**src/rtl/op_sequencer_if.sv**
```systemverilog
// Operand/result handshake bundle between the sequencer, its operand source,
// the control unit and the result consumer.
interface op_sequencer_if #(
    parameter int W     = 8,
    parameter int DEPTH = 4
);
    localparam int LW = $clog2(DEPTH) + 1;

    logic          in_valid;
    logic [W-1:0]  in_data;
    logic          in_ready;
    logic          w;
    logic [W-1:0]  x_out;
    logic          done;
    logic [W-1:0]  s_in;
    logic          out_valid;
    logic [W-1:0]  out_data;
    logic          out_ready;
    logic [LW-1:0] level;
    logic          busy;
    logic          err;

    modport master (
        input  in_valid, in_data, done, s_in, out_ready,
        output in_ready, w, x_out, out_valid, out_data, level, busy, err
    );

    modport slave (
        output in_valid, in_data, done, s_in, out_ready,
        input  in_ready, w, x_out, out_valid, out_data, level, busy, err
    );
endinterface

```
**src/rtl/op_sequencer.sv**
```systemverilog
// Operand FIFO plus a one-at-a-time launcher for the control unit, with a
// valid/ready result slot and a RUN-state watchdog.
module op_sequencer #(
    parameter int W       = 8,
    parameter int DEPTH   = 4,
    parameter int TIMEOUT = 64
) (
    input  logic          clk,
    input  logic          rst,
    op_sequencer_if.master bus
);
    localparam int AW   = $clog2(DEPTH);
    localparam int PW   = AW + 1;
    localparam int WD_W = $clog2(TIMEOUT);
    localparam logic [WD_W-1:0] WD_MAX = WD_W'(TIMEOUT - 1);

    typedef enum logic [1:0] {IDLE, START, RUN} state_t;

    state_t                    state_q, state_d;
    logic [DEPTH-1:0][W-1:0]   mem_q, mem_d;
    logic [PW-1:0]             wptr_q, wptr_d, rptr_q, rptr_d;
    logic [W-1:0]              x_q, x_d;
    logic                      out_valid_q, out_valid_d;
    logic [W-1:0]              out_data_q, out_data_d;
    logic                      err_q, err_d;
    logic [WD_W-1:0]           wdog_q, wdog_d;

    logic full, empty, push;

    // Extra pointer MSB distinguishes full from empty when indices match.
    assign full  = (wptr_q[AW-1:0] == rptr_q[AW-1:0]) && (wptr_q[AW] != rptr_q[AW]);
    assign empty = (wptr_q == rptr_q);
    assign push  = bus.in_valid && !full;

    assign bus.in_ready  = !full;
    assign bus.w         = (state_q == START);
    assign bus.busy      = (state_q != IDLE);
    assign bus.x_out     = x_q;
    assign bus.out_valid = out_valid_q;
    assign bus.out_data  = out_data_q;
    assign bus.err       = err_q;
    assign bus.level     = wptr_q - rptr_q;

    always_comb begin
        state_d     = state_q;
        mem_d       = mem_q;
        wptr_d      = wptr_q;
        rptr_d      = rptr_q;
        x_d         = x_q;
        out_valid_d = out_valid_q;
        out_data_d  = out_data_q;
        err_d       = err_q;
        wdog_d      = wdog_q;

        if (push) begin
            mem_d[wptr_q[AW-1:0]] = bus.in_data;
            wptr_d                = wptr_q + PW'(1);
        end

        if (out_valid_q && bus.out_ready)
            out_valid_d = 1'b0;

        case (state_q)
            IDLE: begin
                // Pop decision uses registered pointers, so a fresh push
                // cannot bypass straight to x_out in the same cycle.
                if (!empty && !out_valid_q) begin
                    state_d = START;
                    x_d     = mem_q[rptr_q[AW-1:0]];
                    rptr_d  = rptr_q + PW'(1);
                end
            end
            START: begin
                state_d = RUN;
                wdog_d  = '0;
            end
            RUN: begin
                if (bus.done) begin
                    state_d     = IDLE;
                    out_data_d  = bus.s_in;
                    out_valid_d = 1'b1;
                end else if (wdog_q == WD_MAX) begin
                    state_d = IDLE;
                    err_d   = 1'b1;
                end else begin
                    wdog_d = wdog_q + WD_W'(1);
                end
            end
            default: state_d = IDLE;
        endcase
    end

    always_ff @(posedge clk or posedge rst) begin
        if (rst) begin
            state_q     <= IDLE;
            mem_q       <= '0;
            wptr_q      <= '0;
            rptr_q      <= '0;
            x_q         <= '0;
            out_valid_q <= 1'b0;
            out_data_q  <= '0;
            err_q       <= 1'b0;
            wdog_q      <= '0;
        end else begin
            state_q     <= state_d;
            mem_q       <= mem_d;
            wptr_q      <= wptr_d;
            rptr_q      <= rptr_d;
            x_q         <= x_d;
            out_valid_q <= out_valid_d;
            out_data_q  <= out_data_d;
            err_q       <= err_d;
            wdog_q      <= wdog_d;
        end
    end
endmodule

```
**src/flat_wrapper.sv**
```systemverilog
// flat-port wrapper written by rule: the top's interface ports become plain ports
module op_sequencer_flat 
#(
    parameter int W       = 8,
    parameter int DEPTH   = 4,
    parameter int TIMEOUT = 64
)
  (clk, rst, bus_in_valid, bus_in_data, bus_done, bus_s_in, bus_out_ready, bus_in_ready, bus_w, bus_x_out, bus_out_valid, bus_out_data, bus_level, bus_busy, bus_err);
  op_sequencer_if #(.W(W), .DEPTH(DEPTH)) bus_i ();
  input  logic clk;
  input  logic rst;
  input wire logic [$bits(bus_i.in_valid)-1:0] bus_in_valid;
  input wire logic [$bits(bus_i.in_data)-1:0] bus_in_data;
  input wire logic [$bits(bus_i.done)-1:0] bus_done;
  input wire logic [$bits(bus_i.s_in)-1:0] bus_s_in;
  input wire logic [$bits(bus_i.out_ready)-1:0] bus_out_ready;
  output wire logic [$bits(bus_i.in_ready)-1:0] bus_in_ready;
  output wire logic [$bits(bus_i.w)-1:0] bus_w;
  output wire logic [$bits(bus_i.x_out)-1:0] bus_x_out;
  output wire logic [$bits(bus_i.out_valid)-1:0] bus_out_valid;
  output wire logic [$bits(bus_i.out_data)-1:0] bus_out_data;
  output wire logic [$bits(bus_i.level)-1:0] bus_level;
  output wire logic [$bits(bus_i.busy)-1:0] bus_busy;
  output wire logic [$bits(bus_i.err)-1:0] bus_err;
  assign bus_i.in_valid = bus_in_valid;
  assign bus_i.in_data = bus_in_data;
  assign bus_i.done = bus_done;
  assign bus_i.s_in = bus_s_in;
  assign bus_i.out_ready = bus_out_ready;
  assign bus_in_ready = bus_i.in_ready;
  assign bus_w = bus_i.w;
  assign bus_x_out = bus_i.x_out;
  assign bus_out_valid = bus_i.out_valid;
  assign bus_out_data = bus_i.out_data;
  assign bus_level = bus_i.level;
  assign bus_busy = bus_i.busy;
  assign bus_err = bus_i.err;
  op_sequencer #(.W(W), .DEPTH(DEPTH), .TIMEOUT(TIMEOUT)) u_core (.clk(clk), .rst(rst), .bus(bus_i));
endmodule
```
**config.mk**
```make
export PLATFORM = ihp-sg13g2
export DESIGN_NAME = op_sequencer_flat
export DESIGN_NICKNAME = d
export VERILOG_FILES = /design/src/rtl/op_sequencer_if.sv /design/src/rtl/op_sequencer.sv /design/src/flat_wrapper.sv
export SDC_FILE = /design/constraint.sdc
export NUM_CORES = 1
export LEC_CHECK = 0
export ABC_AREA = 1
export ABC_CLOCK_PERIOD_IN_PS = 2200
export BUFFER_PORTS_ARGS = -buffer_cell sg13g2_buf_2
export CELL_PAD_IN_SITES_DETAIL_PLACEMENT = 1
export CELL_PAD_IN_SITES_GLOBAL_PLACEMENT = 1
export CORE_ASPECT_RATIO = 0.8
export CORE_MARGIN = 25
export CORE_UTILIZATION = 50
export DETAILED_ROUTE_END_ITERATION = 8
export PLACE_DENSITY_LB_ADDON = 0.1
export SETUP_SLACK_MARGIN = 0.15
export SYNTH_ARGS = -nofsm -noshare
export SYNTH_HDL_FRONTEND = slang
export SYNTH_SLANG_ARGS = --single-unit
```
**constraint.sdc**
```tcl
create_clock -name clk -period 2.2 [get_ports clk]
set_input_delay 0 -clock clk [delete_from_list [all_inputs] [get_ports clk]]
set_output_delay 0 -clock clk [all_outputs]
set_load 0.005 [all_outputs]
```
* Word level (Yosys, flattened, before mapping)
Index checks and enable logic that the tools add are counted.
Operators by class: add/subtract/negate cells 4, mux-type cells 15, bitwise operators 1, reduce and logical (&&, ||, !) cells 16, eq/ne operators 10, magnitude comparators 3
Operators with widths (number):
- $bwmux 32 | 1
- $bmux 8 s2 | 1
- $demux 8 s2 | 1
- $mux 8 | 2
- $mux 6 | 2
- $pmux 6 s2 | 1
- $add 3x1->3 const B | 2
- $add 6x1->6 const B | 1
- $eq 6x6->1 const B | 1
- $lt 2x3->1 const B | 2
- $mux 2 | 3
- $pmux 2 s3 | 1
- $reduce_and 2->1 | 3
- $reduce_and 3->1 | 2
- $logic_and 1x1->1 | 5
- $ne 2x2->1 const B | 2
- $reduce_bool 2->1 | 2
- $eq 3x3->1 | 1
- $logic_not 1->1 | 3
- $mux 1 | 3
- $ne 3x2->1 const B | 1
- $sub 3x3->3 | 1
- $eq 2x1->1 const B | 1
- $eq 2x2->1 | 1
- other kinds (6) | 6
Storage, ports and cells: flip-flop bits (word level) 64, word-level logic and storage cells 61

* Depth between registers and ports, before layout
Gate-level depths: netlist (run 1).
depth after elaboration 5, gate-level depth with buffers 10, depth with buffers taken out 8

* Worst setup path after synthesis (run 1)
Ideal clock, no wire load.
path kind register -> register, from reg u_core.wptr_q[1], to reg u_core.mem_q[0] (netlist bit), library setup time 118 ps, data arrival time 885 ps, stages on the path, launching flop included 9, setup slack 1197 ps, cell sequence dfrbpq_1 xor2_1 nor2_2 nand2b_2 buf_8 nand3_1 buf_8 nand2_2 nand2_2
Between the ends: longest elaborated chain between the ends 5
RTL lines:
- from (decl) | line op_sequencer.sv:21 | logic [PW-1:0] wptr_q, wptr_d, rptr_q, rptr_d;
- from (signal assigned) | line op_sequencer.sv:107 | wptr_q <= wptr_d;
- $lt 2x3->1 (implied by the code) or $ge 2x1->1 (tied branches) | line op_sequencer.sv:56 | mem_d[wptr_q[AW-1:0]] = bus.in_data;
- $logic_and 1x1->1 (implied by the code) | line op_sequencer.sv:56
- $mux 8 (implied by the code) | line op_sequencer.sv:56
- $demux 8 s2 | line op_sequencer.sv:56
- $bwmux 32 | line op_sequencer.sv:56
- to (signal assigned) | line op_sequencer.sv:106 | mem_q <= mem_d;
- to (decl) | line op_sequencer.sv:20 | logic [DEPTH-1:0][W-1:0] mem_q, mem_d;
Several ways; a longest one is shown, not always the timed one. A chain may end at the register's enable or synchronous reset.

* Worst setup path after layout (run 1)
from reg u_core.wptr_q[1], to reg u_core.mem_q[11] (netlist bit)
Same word-level chain as after synthesis.

==> run_results.csv, run 1 <==
group,metric,value,unit
outcome,status,"complete, but fails checks",
outcome,violations,"fanout limit",
drt,drtIter0Drc,128,
power_and_ir_drop,powerDensity,714.5,nW/um2
setup_path,arrival,1.78,ns
setup_path,worstSetupStartpoint,"u_core.wptr_q[1]",
floorplan,start_util,51.41,%
timing,rsz0062_at_grt,"no",
yosys,muxShareOfSynthArea,2.480,%
floorplan,die_y,146.8,um
drt,viasPerCell,5.905,
final_layout,nNetsFinal,455,
timing,min_period_over_period,71.43,%
drt,via_count,2551,
setup_path,crit_chain,"xor2_1 > nor2_2 > nand2b_2 > buf_1 > nand3_1 > nand2_2 > nand2_2",
grt,grt_overflow_total,0,
floorplan,ios,45,
setup_path,cp.required,2.41,ns
setup_path,critical_path_buf_inv_count,1,
timing,setup_ws,0.6285,ns
yosys,yosys_warnings,1,
setup_path,r2r_start,"u_core.wptr_q[1]",
clocking,cts_tree,"done",
place,place_congestion,0.5009,
floorplan,dieArea,25090,um2
timing,holdWs,0.009167,ns
timing,fmax,0.6363,GHz
yosys,post-synth-top-area-cell,"dfrbpq_1",
yosys,synth-simple-area-share,31.00,%
clocking,numCtsBuffers,17,
place,place_hpwl,8938,um
clocking,cts_root_buffer,"buf_4",
power_and_ir_drop,vdd_drop_max,23.66,mV
flow_run,maxCapViolCount,0,
grt,grt_max_degree,17,
timing,fin_skew,0.003310,ns
grt,grt_usage,6.818,%
final_layout,layout_commonest_cell,"dfrbpq_1",
grt,grt_pass1_vias,2767,
yosys,synth_compound_area_share,3.808,%
final_layout,n_antenna_cell,0,
yosys,ys_top_cells_by_area,"dfrbpq_1, nand2_1, nand2_2",
floorplan,core,11390,um2
grt,grt_first_pass_wirelength,18940,um
clocking,clock_latency,0.33,ns
drt,route.detailed.drc,0,
power_and_ir_drop,total_power,0.004928,W
hold_path,hp-class,"input port to asynchronous set/reset pin",
drt,drt-metal2-wl,6554,um
timing,fin_crit,1.571,ns
yosys,synth_cells,340,
setup_path,critPathLaunchType,"flip-flop",
drt,wl_metal3,5142,um
setup_path,path_depth,7,
clocking,clockBufferDepth,2,
setup_path,worstSetupPathType,"flip-flop to flip-flop",
drt,ant_nets,0,
setup_path,reg2regPathDepth,7,
yosys,netlist_area,5853,um2
yosys,ys_ff_latch,64,
timing,worstMarginPinSlew,0.5574,ns
drt,wirelength,11830,um
setup_path,endpoint_kind,"flip-flop",
place,io_buffers,44,
yosys,avgSynthCellArea,17.22,um2
yosys,synth_fp_nets,361,
timing,drv_fanout,1,
clocking,path_clk_slew,0.03,ns
place,place_ws,0.6764,ns
power_and_ir_drop,p_leak,286.6,nW
timing,slew_viol_final,0,
floorplan,std_cell_rows,25,
setup_path,crit_fanout,8,
yosys,synth_cell_type_count,25,
timing,timing.setup.tns,0,ns
final_layout,area_growth,17.82,%
setup_path,cp_slowest_cell,"nand3_1",
final_layout,final_cell_mix,"dfrbpq_1, nand2_1, buf_2",
yosys,ys_seq_area_share,53.57,%
timing,setup_viol_count_final,0,
yosys,synth-xor-area-share,2.480,%
setup_path,critPathTopFamily,"simple AND/OR/NAND/NOR gates",
yosys,synth_top_area_share,53.57,%
timing,hold_viol,0,
yosys,synth_comb_area_leader,"simple AND/OR/NAND/NOR gates",
drt,drt_pass1_iterations,4,
floorplan,die_w,171.0,um
floorplan,taps,0,
clocking,htreeDepth,4,
setup_path,cpPeakStageDelay,0.49,ns
final_layout,drive_above_1_share,24.31,%
clocking,post-cts-setup-buffers,0,
drt,post_drt_wl_per_cell,27.38,um
timing,relSlewSlack,77.77,%
clocking,clock_sinks,64,
setup_path,cp_common_cell,"nand2_2",
drt,wl_metal4,131,um
grt,antenna_found_initial,0,
## cell usage after synthesis, drive strengths merged
cell type,instances
nand2,97
dfrbpq,64
nand4,32
buf,20
nand2b,19
nand3,19
nor2,17
inv,16
o21ai,12
a22oi,8
and2,8
mux2,8
xnor2,7
nor3,5
a21oi,3
xor2,3
nor2b,2
## kinds of logic after synthesis
family / count (synthesis)
AOI/OAI and AO/OA: 23
DFF: 64
and+or+nand+nor: 199
muxes: 8
buffers and inverters: 36
xor gates and xnor gates: 10
## per-stage QoR
stage                     instance area, um2  instances  util (%)
after CTS                               6897        432     60.57
after global routing                    6897        432     60.57
after floorplan                         5853        340         -
after global placement                  6178        395     54.26
after detailed placement                6178        395     54.26
final                                   6897        432     60.57
## state kept, by name, summed over array words and instances, names as in the netlist
name and flops:
u_core.bus.err 1, u_core.bus.out_data 8, u_core.bus.out_valid 1, u_core.bus.x_out 8, u_core.mem_q 32, u_core.rptr_q 3, u_core.state_q 2, u_core.wdog_q 6
u_core.wptr_q 3
## layout make-up
class	instances	area (um2)
fill	729	4489
sequential	64	3135
multi-input combinational	240	2328
timing repair buffer	95	952.6
clock buffer	17	391.9
inverter	16	88.91
## what timing repair did
item,4_1_cts,5_1_grt
gates resized for setup,0,0
hold endpoints to repair,43,0
hold buffers,20,0
## power breakdown
| group | switching (W) | total [W] | internal, W |
|---|---|---|---|
| sequential | 0.000209 | 0.00249 | 0.00228 |
| combinational | 0.000895 | 0.00158 | 0.000689 |
| clock | 0.000309 | 0.000856 | 0.000547 |
| total | 0.00141 | 0.00493 | 0.00352 |
## path summary, 6_finish.rpt
check,slack (ns),to
min,0.009,u_core.wdog_q[2]
max in group asynchronous,1.53,u_core.mem_q[13]
min in group clk,0.23,u_core.bus.out_data[3]
min reg2reg,0.28,u_core.bus.err
max,0.63,u_core.mem_q[11]
max reg2reg,0.63,u_core.mem_q[11]
## routing by layer
metal	GRT usage (%)	share of wire [%]
Metal2	17.58	55
Metal3	10.37	43
Metal4	0.1074	1.1
Metal5	0	0
## worst reg2reg max path, stage by stage, from the launching register on
cell and delay (ns):
dfrbpq_1 0.26, xor2_1 0.22, nor2_2 0.09, nand2b_2 0.07
buf_1 0.16, nand3_1 0.49, nand2_2 0.10, nand2_2 0.06
Note: power is estimated with default switching activity, not from simulation.
==> run 2: changes to the inputs <==
--- a/config.mk
+++ b/config.mk
@@ -5,14 +5,14 @@
 export SDC_FILE = /design/constraint.sdc
 export NUM_CORES = 1
 export LEC_CHECK = 0
-export ABC_AREA = 1
-export ABC_CLOCK_PERIOD_IN_PS = 2200
+export ABC_AREA = 0
+export ABC_CLOCK_PERIOD_IN_PS = 1600
 export BUFFER_PORTS_ARGS = -buffer_cell sg13g2_buf_2
 export CELL_PAD_IN_SITES_DETAIL_PLACEMENT = 1
 export CELL_PAD_IN_SITES_GLOBAL_PLACEMENT = 1
 export CORE_ASPECT_RATIO = 0.8
 export CORE_MARGIN = 25
-export CORE_UTILIZATION = 50
+export CORE_UTILIZATION = 48
 export DETAILED_ROUTE_END_ITERATION = 8
 export PLACE_DENSITY_LB_ADDON = 0.1
 export SETUP_SLACK_MARGIN = 0.15
==> constraint.sdc (replaced) <==
create_clock -name clk -period 1.6 [get_ports clk]
set_input_delay 0 -clock clk [delete_from_list [all_inputs] [get_ports clk]]
set_output_delay 0 -clock clk [all_outputs]
set_load 0.005 [all_outputs]
==> run 2 against run 1 <==
The flow still finishes with violations (fanout limit). Clock power up 39%. Sequential power up 41%. Via count down 25%. Design area down 7.1%. Die area down 5.3%. Flip-flop and latch count unchanged. Non-clock buffer count down 6. Synthesized area down 11%. Cell count down 31%. First-iteration DRC count down 5.5%. Core utilization up 0.46 points. Critical endpoint is now bus_level[2].
==> run_results.csv, run 2 <==
group,metric,value,unit
setup_path,cp_slowest_cell,"dfrbpq_1",
timing,fin_crit,1.367,ns
yosys,yosys-top-cells-count,"dfrbpq_1, mux2_1, inv_1, xnor2_1, nor2_1",
clocking,clock_latency,0.33,ns
final_layout,layout_commonest_cell,"dfrbpq_1",
grt,grt_usage,5.973,%
drt,via_count,1903,
setup_path,r2r_slack,0.24,ns
timing,hold_viol,0,
yosys,ys_seq_area_share,60.48,%
final_layout,nNetsFinal,323,
setup_path,worstSetupPathType,"flip-flop to output port",
floorplan,std_cell_rows,24,
final_layout,top_register,"u_core.mem_q",
floorplan,ios,45,
drt,drtIter0Drc,121,
timing,worstMarginPinSlew,0.2702,ns
yosys,synth_cells,204,
timing,slew_viol_final,0,
yosys,synth_cell_type_count,26,
hold_path,hp-class,"input port to flip-flop",
yosys,ys_ff_latch,64,
place,place_hpwl,7311,um
yosys,ys.flop_type,"dfrbpq_1",
drt,ant_nets,0,
drt,post_drt_wl_per_cell,33.48,um
timing,rsz0062_at_grt,"no",
timing,holdWs,0.2198,ns
drt,drt_pass1_iterations,4,
outcome,status,"complete, but fails checks",
final_layout,n_antenna_cell,0,
yosys,synth_top_area_share,60.48,%
yosys,yosysMostFrequentCell,"dfrbpq_1",
clocking,path_clk_slew,0.03,ns
timing,setup_viol_count_final,0,
clocking,clock_sinks,64,
floorplan,dieArea,23760,um2
place,place_congestion,0.5093,
clocking,numCtsBuffers,17,
timing,fin_skew,0.004482,ns
setup_path,arrival,1.37,ns
drt,route.detailed.drc,0,
grt,grt_max_degree,17,
clocking,cts_tree,"done",
yosys,post-synth-top-area-cell,"dfrbpq_1",
hold_path,worstHoldPathCells,3,
grt,grt_pass1_vias,2107,
final_layout,area_growth,23.56,%
place,io_buffers,44,
floorplan,start_util,49.39,%
timing,drv_fanout,1,
setup_path,r2r_start,"u_core.wptr_q[1]",
grt,grt_overflow_total,0,
grt,grt_first_pass_wirelength,15510,um
timing,fmax,0.7313,GHz
power_and_ir_drop,vdd_drop_max,7.795,mV
timing,min_period_over_period,85.46,%
setup_path,crit_chain,"buf_4 > buf_8 > nor2b_2 > a21oi_1 > nor2_1 > xnor2_1 > buf_2",
final_layout,fillers,595,
hold_path,min_to,"u_core.bus.out_data[0]",
setup_path,critPathLaunchType,"flip-flop",
final_layout,final_core_util,61.03,%
floorplan,taps,0,
yosys,avgSynthCellArea,25.41,um2
setup_path,crit_fanout,8,
yosys,synth_fp_nets,225,
setup_path,worstSetupStartpoint,"u_core.rptr_q[0]",
grt,antenna_found_initial,0,
floorplan,die_y,143.0,um
clocking,cts_root_buffer,"buf_4",
yosys,netlist_area,5184,um2
setup_path,reg2regPathDepth,6,
final_layout,largest_reg_flops,32,
yosys,ys_top_cells_by_area,"dfrbpq_1, mux2_1, mux4_1",
yosys,yosys_warnings,1,
power_and_ir_drop,p_leak,281.3,nW
setup_path,worstReg2RegEnd,"u_core.mem_q[26]",
power_and_ir_drop,powerDensity,1057,nW/um2
timing,relSlewSlack,89.22,%
final_layout,drive_above_1_share,24.00,%
clocking,htreeDepth,4,
hold_path,min-delay-start,"bus_s_in[0]",
setup_path,endpoint_kind,"output port",
setup_path,cpPeakStageDelay,0.21,ns
floorplan,core,10490,um2
drt,viasPerCell,6.343,
drt,wirelength,10040,um
setup_path,cp.required,1.60,ns
floorplan,die_w,166.2,um
final_layout,final_cell_mix,"dfrbpq_1, mux2_1, buf_2",
clocking,clockBufferDepth,2,
outcome,violations,"fanout limit",
flow_run,maxCapViolCount,0,
timing,timing.setup.tns,0,ns
run 2: cell count changes after synthesis, sizes merged, moves of 6 or more:
cell    delta
nand2     -92
nor2       -8
nand3     -15
mux2      +40
nand2b    -16
inv        -6
mux4       +8
a22oi      -8
nand4     -29
buf       -10
o21ai      -8
run 2: final cells by class:
type	instances	area [um2]	share of cell area (%)
Sequential cell	64	3137	48.98
Multi-Input combinational cell	120	1856	28.98
Timing Repair Buffer	89	965.3	15.07
Clock buffer	17	391.9	6.119
Inverter	10	54.43	0.8499
run 2: kinds of logic after synthesis:
family	synth area share, %
flip-flops	60.48
multiplexers	22.68
AND/OR/NAND/NOR	6.720
buffers and inverters	3.850
AO/OA/AOI/OAI	3.185
XOR/XNOR	3.080
run 2: per-stage QoR:
step	setup slack (ns)	cell area [um2]	total power, W	instances
after floorplan	0.2712	5184	0.004868	204
after global placement	0.1119	5570	0.005374	255
after detailed placement	0.03464	5570	0.005489	255
after CTS	0.1254	6352	0.006753	296
after global routing	0.1269	6405	0.007111	300
final	0.2326	6405	0.006771	300
run 2: how the worst max path moves through the flow:
stage                                  to  slack [ns]
final                        bus_level[2]        0.23
after detailed placement  u_core.mem_q[6]        0.03
after global routing         bus_level[2]        0.13
after global placement    u_core.mem_q[4]        0.11
after CTS                    bus_level[2]        0.13
after floorplan            u_core.bus.err        0.27
run 2: critical path: cells and delay by family (launching register included):
kind | cells | cell delay (ns)
simple gates | 2 | 0.26
xor+xnor | 1 | 0.12
buf+inv | 3 | 0.34
flops | 1 | 0.21
compound gates | 1 | 0.11
run 2: routing by layer:
metal   wire [um]  share of wire [%]  global-route usage [%]  vias to the layer above
Metal5          0                  0                       0                        -
Metal4         38               0.38                       0                        0
Metal3       4191                 42                   8.774                       15
Metal2       5813                 58                   16.12                      905
Metal1          -                  -                       -                      983
run 2: timing repair:
item                                    CTS  global route
hold buffers                             21             0
endpoints found under the setup margin   18            15
setup buffers                             3             4
hold endpoints to repair                 47             0
cloned                                    0             0
gates resized for setup                   3             6
pin swaps                                 2             2
run 2: report_power, final:
part / switching, W / total [W] / internal, W
logic: 0.000803 / 0.00206 / 0.00126
clock network: 0.000435 / 0.00119 / 0.000752
registers: 0.000302 / 0.00352 / 0.00322
==> run 3: changes to the inputs <==
--- a/config.mk
+++ b/config.mk
@@ -11,7 +11,7 @@
 export CELL_PAD_IN_SITES_DETAIL_PLACEMENT = 1
 export CELL_PAD_IN_SITES_GLOBAL_PLACEMENT = 1
 export CORE_ASPECT_RATIO = 0.8
-export CORE_MARGIN = 25
+export CORE_MARGIN = 17
 export CORE_UTILIZATION = 48
 export DETAILED_ROUTE_END_ITERATION = 8
 export PLACE_DENSITY_LB_ADDON = 0.1
==> run 3 against run 2 <==
The run still ends with fanout limit unresolved. Highest routed layer is now Metal5. Core utilization decreased by 0.28 points. Global-route usage increased by 1.2 points. Largest power group unchanged. Maximum frequency decreased by 5.7%. Routed wire length decreased by 5.7%.
==> run_results.csv, run 3 (synthesis gave the netlist of run 2 again) <==
group,metric,value,unit
timing,relSlewSlack,87.70,%
grt,grt_usage,7.195,%
final_layout,final_cell_mix,"dfrbpq_1, mux2_1, buf_2",
floorplan,start_util,49.39,%
floorplan,ios,45,
floorplan,die_y,127.0,um
drt,route.detailed.drc,0,
outcome,status,"complete, but fails checks",
drt,drt_pass1_iterations,4,
grt,grt_overflow_total,0,
setup_path,r2r_slack,0.30,ns
drt,via_count,1894,
final_layout,multi_input_area,1854,um2
timing,setup_viol_count_final,0,
setup_path,crit_fanout,8,
final_layout,top_register,"u_core.mem_q",
drt,drtIter0Drc,96,
power_and_ir_drop,powerDensity,1048,nW/um2
place,io_buffers,44,
floorplan,dieArea,19070,um2
grt,grt_pass1_vias,2130,
grt,grt_first_pass_wirelength,14900,um
setup_path,cp.required,1.60,ns
drt,viasPerCell,6.313,
clocking,cts_root_buffer,"buf_4",
timing,worstMarginPinSlew,0.3084,ns
setup_path,worstSetupPathType,"flip-flop to output port",
setup_path,arrival,1.45,ns
place,place_hpwl,7005,um
clocking,clockBufferDepth,2,
final_layout,largest_reg_flops,32,
grt,antenna_found_initial,0,
setup_path,endpoint_kind,"output port",
timing,slew_viol_final,0,
timing,fmax,0.6897,GHz
drt,ant_nets,0,
clocking,clock_latency,0.33,ns
clocking,numCtsBuffers,17,
floorplan,taps,0,
timing,fin_crit,1.450,ns
clocking,cts_tree,"done",
final_layout,drive_above_1_share,22.33,%
floorplan,core,10490,um2
hold_path,hp-class,"input port to flip-flop",
setup_path,worstReg2RegEnd,"u_core.mem_q[22]",
drt,wirelength,9473,um
hold_path,worstHoldPathCells,3,
final_layout,fillers,603,
power_and_ir_drop,p_leak,281.1,nW
setup_path,critPathLaunchType,"flip-flop",
hold_path,min-delay-start,"bus_s_in[3]",
power_and_ir_drop,vdd_drop_max,12.10,mV
flow_run,maxCapViolCount,0,
clocking,htreeDepth,4,
final_layout,final_core_util,60.75,%
place,place_congestion,0.5137,
outcome,violations,"fanout limit",
setup_path,r2r_start,"u_core.wptr_q[1]",
timing,setup_ws,0.1501,ns
setup_path,reg2regPathDepth,5,
final_layout,layout_commonest_cell,"dfrbpq_1",
timing,min_period_over_period,90.62,%
timing,timing.setup.tns,0,ns
final_layout,area_growth,23.00,%
final_layout,nNetsFinal,323,
grt,grt_max_degree,17,
floorplan,die_w,150.2,um
clocking,clock_sinks,64,
timing,drv_fanout,1,
drt,post_drt_wl_per_cell,31.58,um
place,place_ws,-0.01530,ns
timing,hold_viol,0,
hold_path,min_to,"u_core.bus.out_data[3]",
final_layout,layout.area.seq,3135,um2
timing,rsz0062_at_grt,"yes",
final_layout,n_antenna_cell,0,
timing,fin_skew,0.004428,ns
floorplan,std_cell_rows,24,
clocking,path_clk_slew,0.03,ns
==> run 3: worst max-delay path by stage <==
| stage | from | to | slack, ns | cells after the start |
|---|---|---|---|---|
| after floorplan | rst | u_core.bus.err | 0.27 | 1 |
| after global placement | u_core.wptr_q[2] | u_core.mem_q[11] | 0.09 | 4 |
| after detailed placement | u_core.wptr_q[1] | u_core.mem_q[15] | -0.02 | 4 |
| after CTS | u_core.rptr_q[0] | bus_level[2] | 0.05 | 7 |
| after global routing | u_core.rptr_q[0] | bus_level[2] | 0.04 | 7 |
| final | u_core.rptr_q[0] | bus_level[2] | 0.15 | 7 |
==> run 3: report_power, final <==
group,total (W),internal (W),switching (W)
sequential,0.00351,0.00322,0.000292
combinational,0.00199,0.00121,0.000784
clock,0.00118,0.000751,0.000428
total,0.00668,0.00518,0.00150
==> run 3: cell type report <==
class / count / share of cell area (%)
Sequential cell: 64 / 49.17
Timing Repair Buffer: 89 / 14.74
Inverter: 10 / 0.8537
Multi-Input combinational cell: 120 / 29.08
Clock buffer: 17 / 6.147
==> run 3: worst max-delay path, stage by stage (launching register included) <==
cell	delay [ns]
dfrbpq_1	0.20
buf_1	0.18
buf_4	0.20
nor2b_2	0.16
a21oi_1	0.10
nor2_1	0.09
xnor2_1	0.10
buf_2	0.10
==> run 3: per-layer routing <==
metal / up-vias / routed length, um / part of all wire [%] / GRT usage (%)
Metal1: 985 / - / - / -
Metal2: 892 / 5449 / 58 / 18.32
Metal3: 14 / 3949 / 42 / 11.25
Metal4: 3 / 62 / 0.65 / 0
Metal5: - / 12 / 0.13 / 0
==> run 3: through the flow <==
stage               instances  total power [W]  hold WS, ns  cell area [um2]
global placement          260         0.005366       0.1398             5599
finish                    300         0.006683       0.2369             6376
global route              300         0.007021       0.2133             6376
detailed placement        260         0.005481       0.1463             5599
floorplan                 204         0.004868      0.07382             5184
CTS                       299         0.006722       0.2239             6350
==> run 3: what timing repair did <==
action | 4_1_cts | 5_1_grt
resized for setup | 1 | 3
hold buffers | 21 | 0
setup buffers | 1 | 1
hold endpoints to repair | 49 | 0
pin swaps | 2 | 1
setup endpoints to repair | 17 | 16
